===== src/rtl/imem_pkg.sv =====
// Shared types and constants for the instruction-memory loader.
package imem_pkg;

  localparam int unsigned MEM_BYTES_DEFAULT = 80;
  localparam int unsigned WORD_W            = 32;
  localparam int unsigned BYTES_PER_WORD    = 4;
  localparam int unsigned LANE_W            = $clog2(BYTES_PER_WORD);

  typedef enum logic [2:0] {
    StIdle,
    StRecv,
    StWrite,
    StCheck,
    StDone,
    StErr
  } state_e;

endpackage


===== src/rtl/imem_word_packer.sv =====
// Packs a byte stream into little-endian words; flags the byte that completes a word.
module imem_word_packer
  import imem_pkg::*;
(
  input  logic              clk,
  input  logic              reset,
  input  logic              clear_i,
  input  logic              byte_en_i,
  input  logic [7:0]        byte_i,
  output logic [WORD_W-1:0] word_o,
  output logic              word_full_o
);

  logic [LANE_W-1:0] lane_q, lane_d;
  logic [WORD_W-1:0] word_q, word_d;

  always_comb begin
    lane_d = lane_q;
    word_d = word_q;
    if (clear_i) begin
      lane_d = '0;
      word_d = '0;
    end else if (byte_en_i) begin
      word_d[{lane_q, 3'b000} +: 8] = byte_i;
      lane_d = lane_q + 1'b1;
    end
  end

  // word_o already includes the byte accepted this cycle
  assign word_o      = word_d;
  assign word_full_o = byte_en_i && !clear_i && (lane_q == LANE_W'(BYTES_PER_WORD - 1));

  always_ff @(posedge clk) begin
    if (!reset) begin
      lane_q <= '0;
      word_q <= '0;
    end else begin
      lane_q <= lane_d;
      word_q <= word_d;
    end
  end

endmodule


===== src/rtl/imem_loader.sv =====
// Streams a byte image into instruction memory, verifies its checksum and releases the core.
module imem_loader
  import imem_pkg::*;
#(
  parameter int unsigned MEM_BYTES     = MEM_BYTES_DEFAULT,
  parameter int unsigned ADDR_W        = 64,
  parameter bit          HOLD_ON_RESET = 1'b1
) (
  input  logic              clk,
  input  logic              reset,
  input  logic              load_start,
  input  logic [15:0]       load_len,
  input  logic              byte_valid,
  input  logic [7:0]        byte_data,
  output logic              byte_ready,
  output logic              wr_en,
  output logic [ADDR_W-1:0] wr_addr,
  output logic [31:0]       wr_data,
  output logic              core_hold,
  output logic              done,
  output logic              error
);

  state_e            state_q, state_d;
  logic [15:0]       count_q, count_d;
  logic [15:0]       len_q, len_d;
  logic [7:0]        sum_q, sum_d;
  logic [ADDR_W-1:0] addr_q, addr_d;
  logic [31:0]       data_q, data_d;
  logic              done_q, done_d;
  logic              error_q, error_d;
  logic              hold_q, hold_d;

  logic              start_ok;
  logic              len_bad;
  logic              accept;
  logic              pack_en;
  logic [7:0]        sum_next;
  logic [WORD_W-1:0] packed_word;
  logic              word_full;

  imem_word_packer u_packer (
    .clk         (clk),
    .reset       (reset),
    .clear_i     (start_ok),
    .byte_en_i   (pack_en),
    .byte_i      (byte_data),
    .word_o      (packed_word),
    .word_full_o (word_full)
  );

  always_comb begin
    byte_ready = (state_q == StRecv) || (state_q == StCheck);
    accept     = byte_valid && byte_ready;
    pack_en    = accept && (state_q == StRecv);
    start_ok   = load_start &&
                 ((state_q == StIdle) || (state_q == StDone) || (state_q == StErr));
    len_bad    = (load_len[1:0] != 2'b00) || (32'(load_len) > MEM_BYTES);
    sum_next   = sum_q + byte_data;
  end

  always_comb begin
    state_d = state_q;
    count_d = count_q;
    len_d   = len_q;
    sum_d   = sum_q;
    addr_d  = addr_q;
    data_d  = data_q;
    done_d  = done_q;
    error_d = error_q;
    hold_d  = hold_q;

    unique case (state_q)
      StIdle, StDone, StErr: begin
        if (start_ok) begin
          done_d  = 1'b0;
          error_d = 1'b0;
          hold_d  = 1'b1;
          count_d = '0;
          sum_d   = '0;
          addr_d  = '0;
          len_d   = load_len;
          if (len_bad) begin
            state_d = StErr;
            error_d = 1'b1;
          end else if (load_len == 16'd0) begin
            state_d = StCheck;
          end else begin
            state_d = StRecv;
          end
        end
      end
      StRecv: begin
        if (accept) begin
          sum_d   = sum_next;
          count_d = count_q + 16'd1;
          if (word_full) begin
            data_d  = packed_word;
            state_d = StWrite;
          end
        end
      end
      StWrite: begin
        addr_d  = addr_q + ADDR_W'(BYTES_PER_WORD);
        state_d = (count_q == len_q) ? StCheck : StRecv;
      end
      StCheck: begin
        if (accept) begin
          if (sum_next == 8'd0) begin
            state_d = StDone;
            done_d  = 1'b1;
            hold_d  = 1'b0;
          end else begin
            state_d = StErr;
            error_d = 1'b1;
          end
        end
      end
      default: state_d = StIdle;
    endcase
  end

  always_ff @(posedge clk) begin
    if (!reset) begin
      state_q <= StIdle;
      count_q <= '0;
      len_q   <= '0;
      sum_q   <= '0;
      addr_q  <= '0;
      data_q  <= '0;
      done_q  <= 1'b0;
      error_q <= 1'b0;
      hold_q  <= HOLD_ON_RESET;
    end else begin
      state_q <= state_d;
      count_q <= count_d;
      len_q   <= len_d;
      sum_q   <= sum_d;
      addr_q  <= addr_d;
      data_q  <= data_d;
      done_q  <= done_d;
      error_q <= error_d;
      hold_q  <= hold_d;
    end
  end

  assign wr_en     = (state_q == StWrite);
  assign wr_addr   = addr_q;
  assign wr_data   = data_q;
  assign core_hold = hold_q;
  assign done      = done_q;
  assign error     = error_q;

endmodule


===== config.mk =====
export PLATFORM = ihp-sg13g2
export DESIGN_NAME = imem_loader
export DESIGN_NICKNAME = d
export VERILOG_FILES = /design/src/rtl/imem_pkg.sv /design/src/rtl/imem_word_packer.sv /design/src/rtl/imem_loader.sv
export SDC_FILE = /design/constraint.sdc
export NUM_CORES = 1
export LEC_CHECK = 0
export ABC_AREA = 1
export BUFFER_PORTS_ARGS = -buffer_cell sg13g2_buf_2
export CORE_ASPECT_RATIO = 0.5
export CORE_MARGIN = 25
export CORE_UTILIZATION = 60
export CTS_CLUSTER_SIZE = 8
export DETAILED_ROUTE_END_ITERATION = 16
export PLACE_DENSITY = 0.86
export SLEW_MARGIN = 10
export SYNTH_ARGS = -nofsm -noshare
export SYNTH_HDL_FRONTEND = slang
export SYNTH_SLANG_ARGS = --single-unit

===== constraint.sdc =====
create_clock -name clk -period 4.3 [get_ports clk]
set_input_delay 0.215 -clock clk [delete_from_list [all_inputs] [get_ports clk]]
set_output_delay 0.215 -clock clk [all_outputs]
set_load 0.01 [all_outputs]

==> results.md <==
* Syn Inst Count at 1029
* Synth area leaders: dfrbpq_1 53%, a21oi_1 8.0%, nand2_1 6.6%
* Worst Path Max Fanout at 7
* Cell variety after synth at 30
* Hold Vio Cnt, Final at 0
* # Taps at 0
* Post-CTS Setup Inserts at 0
* Final Slew Violations at 0
* # rows at 29
* Tightest Pin Transition at around 0.37 ns
* RSZ-0062 raised after global routing: false
* Class of the worst hold path: in -> reg
* Vias per std cell at roughly 5.9
* Post-DP HPWL at roughly 27000 um
* #FFs+latches synth at ~170
* Core Footprint at 24600 um^2
* Final Setup Violations at 0
* Area growth syn-to-layout at 26.0%
* Fill cells at a little over 1000
* Vias at 8253
* Clock root cell: buf_8
* Die H at ~160 um
* MaxCap Viol Count at 0
* Tot Pwr at ~4000 uW
* Global-route wire length before repair at between 50000 and 60000 um
* Clock transition at path regs at about 0.03 ns
* Largest area contributor in the netlist: dfrbpq_1
* Total gr overflow at 0
* Crit path capture: wr_addr[63]
* Antenna violations before repair at 0
* DRT Pass-1 Iters at 5
* Remaining antenna violation count after routing at 0
* Setup_tns at 0 ns
* Startpoint Class: flip-flop
* Status: finished with violations
* F_max at between 0.3 and 0.4 GHz
* Routed WL at 35300 um
* Global Route Usage Sum at 0.103
* Mapped cell area at 15200 um^2
* Vias in the first global route at approximately 7800
* CTS Hold Bufs at 0
* Reg-to-reg critical path startpoint: wr_addr[2]
* FF-to-FF End: wr_addr[63]
* Violated checks: max-fanout violations
* Slew margin rel. at 0.851
* Reg2reg setup slack at about 1.6 ns
* CTS max path bufs at 3
* Io pins at about 130
* Critical Path Source: wr_addr[2]
* Setup Skew at between 0.007 and 0.008 ns
* Clk sinks at between 150 and 200
* Routability cong. at just under 0.5
* Port bufs at around 130
* Crit path DAT at ~2.9 ns
* Yosys top cell area share at 0.534
* Clock period minus worst slack at between 2 and 3 ns
* Period utilization at 0.622
* DRT iter0 DRCs at between 700 and 800
* H-tree lvl count at 5
* Total Nets Final at ~1400
* DIE WIDTH at about 280 um
* Seq/Total Area, Yosys at 0.534
* DRC viols at 0
* Syn_area_per_cell at around 15 um^2
* Required @ worst endpoint at approximately 4.5 ns
* Max-fanout violation count at 1
* Element type at the critical path end: flip-flop
* Insertion delay to the later sink of the worst-skew pair at ~0.37 ns
* Resize count post-CTS at 0
* Crit Path Class: reg -> reg
* Largest net degree at the start of global routing at 17
* Worst vdd ir at between 2000 and 3000 uV
* Diode count at 0
* Synth warn at 1
* Leakage at roughly 0.45 uW
* Die area at 44800 um^2
* Drt wl/cell at roughly 25 um
* Inserted Clock Buffers at about 50
* Starting Density at 0.619
* Power Density at about 210 nW/um^2
* Layout cell share with drive strength beyond 1 at 0.134
* FF-to-FF path depth at 13
* CTS tree: built
through the flow:
step | cell area (um^2) | utilization | hold slack (ns) | worst slack (ns) | instances
after floorplan | 16400 | - | 0.275 | 2.40 | 1195
after global placement | 17700 | 0.717 | 0.273 | 1.90 | 1334
after detailed placement | 17700 | 0.717 | 0.281 | 1.71 | 1334
after CTS | 19200 | 0.780 | 0.00572 | 1.66 | 1389
after global routing | 19200 | 0.780 | 0.00948 | 1.37 | 1389
final | 19200 | 0.780 | 0.0258 | 1.63 | 1389
area by class of cell:
type,instances,area (um^2),share of cell area
inverters,127,693,0.0361
clock buffers,49,1500,0.0783
tie cells,168,1220,0.0635
multi-input cells,682,6010,0.313
repair buffers,191,1610,0.0841
clock inverters,6,32.7,0.00170
flip-flops and latches,166,8130,0.423
cell families (layout without fill, tap and decap cells):
| kind of cell | after synthesis | in the layout | synth area share |
|---|---|---|---|
| xor gates and xnor gates | 22 | 22 | 0.0210 |
| DFF | 166 | 166 | 0.534 |
| and+or+nand+nor | 412 | 412 | 0.221 |
| buffers and inverters | 179 | 373 | 0.0714 |
| other | 2 | 168 | 0.000952 |
| AOI/OAI and AO/OA | 248 | 248 | 0.152 |
cells in the final DEF, fill, tap and decap left out:
cell type	netlist	routed
tielo	1	2
and2_1	3	3
xnor2_1	10	10
buf_16	0	16
nand2b_1	8	8
nor2_2	2	2
inv_2	1	1
nand3_1	31	31
o21ai_1	92	92
buf_8	0	33
nor4_1	16	16
tiehi	1	166
xor2_1	12	12
inv_1	126	132
nor2_1	124	124
nand2_2	3	3
nand2_1	138	138
buf_1	48	65
a21o_1	1	1
a22oi_1	15	15
a21oi_1	134	134
a221oi_1	6	6
nor2b_1	7	7
nor3_2	5	5
nand4_1	11	11
or2_1	1	1
nand3b_1	2	2
dfrbpq_1	166	166
buf_2	2	126
and3_1	3	3
nor3_1	58	58
synth_stat cells, drive strengths merged:
library cell,instances
dfrbpq,166
nand2,141
a21oi,134
inv,127
nor2,126
o21ai,92
nor3,63
buf,52
nand3,31
nor4,16
a22oi,15
xor2,12
nand4,11
xnor2,10
nand2b,8
nor2b,7
a221oi,6
and2,3
and3,3
nand3b,2
a21o,1
or2,1
tiehi,1
tielo,1
registers in the layout, summed over array words and instances, names as in the netlist:
name / count
len_q: 16
done: 1
state_q: 3
wr_data: 32
core_hold: 1
count_q: 16
u_packer.word_q: 24
u_packer.lane_q: 2
sum_q: 8
error: 1
wr_addr: 62
worst min path at each step:
stage | from | to | slack (ns) | depth (start not counted)
detailed placement | error | error | 0.28 | 2
global placement | wr_addr[5] | wr_addr[5] | 0.27 | 1
global route | load_len[9] | len_q[9] | 0.009 | 3
floorplan | count_q[15] | count_q[15] | 0.27 | 2
finish | load_len[9] | len_q[9] | 0.03 | 3
CTS | load_len[9] | len_q[9] | 0.006 | 3
power by group:
group          total (uW)  switching, uW  internal [uW]
Sequential           2170           18.0           2150
Combinational         267            195           71.9
Clock                1630            519           1110
worst max-delay path, stage by stage (launching register included):
cell      delay, ns
dfrbpq_1       0.23
nand2_2        0.09
nor3_2         0.12
nand4_1        0.33
nor3_2         0.17
nand4_1        0.24
nor3_2         0.15
nand4_1        0.35
nor2_2         0.24
nand2_2        0.18
nor3_2         0.21
nand2_1        0.09
nand2_1        0.05
nor2b_1        0.10
layer usage:
| layer | vias to the layer above | wire, um | track usage |
|---|---|---|---|
| Metal5 | - | 36 | 0 |
| Metal4 | 6 | 2470 | 0.00303 |
| Metal3 | 394 | 13400 | 0.141 |
| Metal2 | 3765 | 19400 | 0.284 |
| Metal1 | 4088 | - | - |
Note: power is estimated with default switching activity, not from simulation.
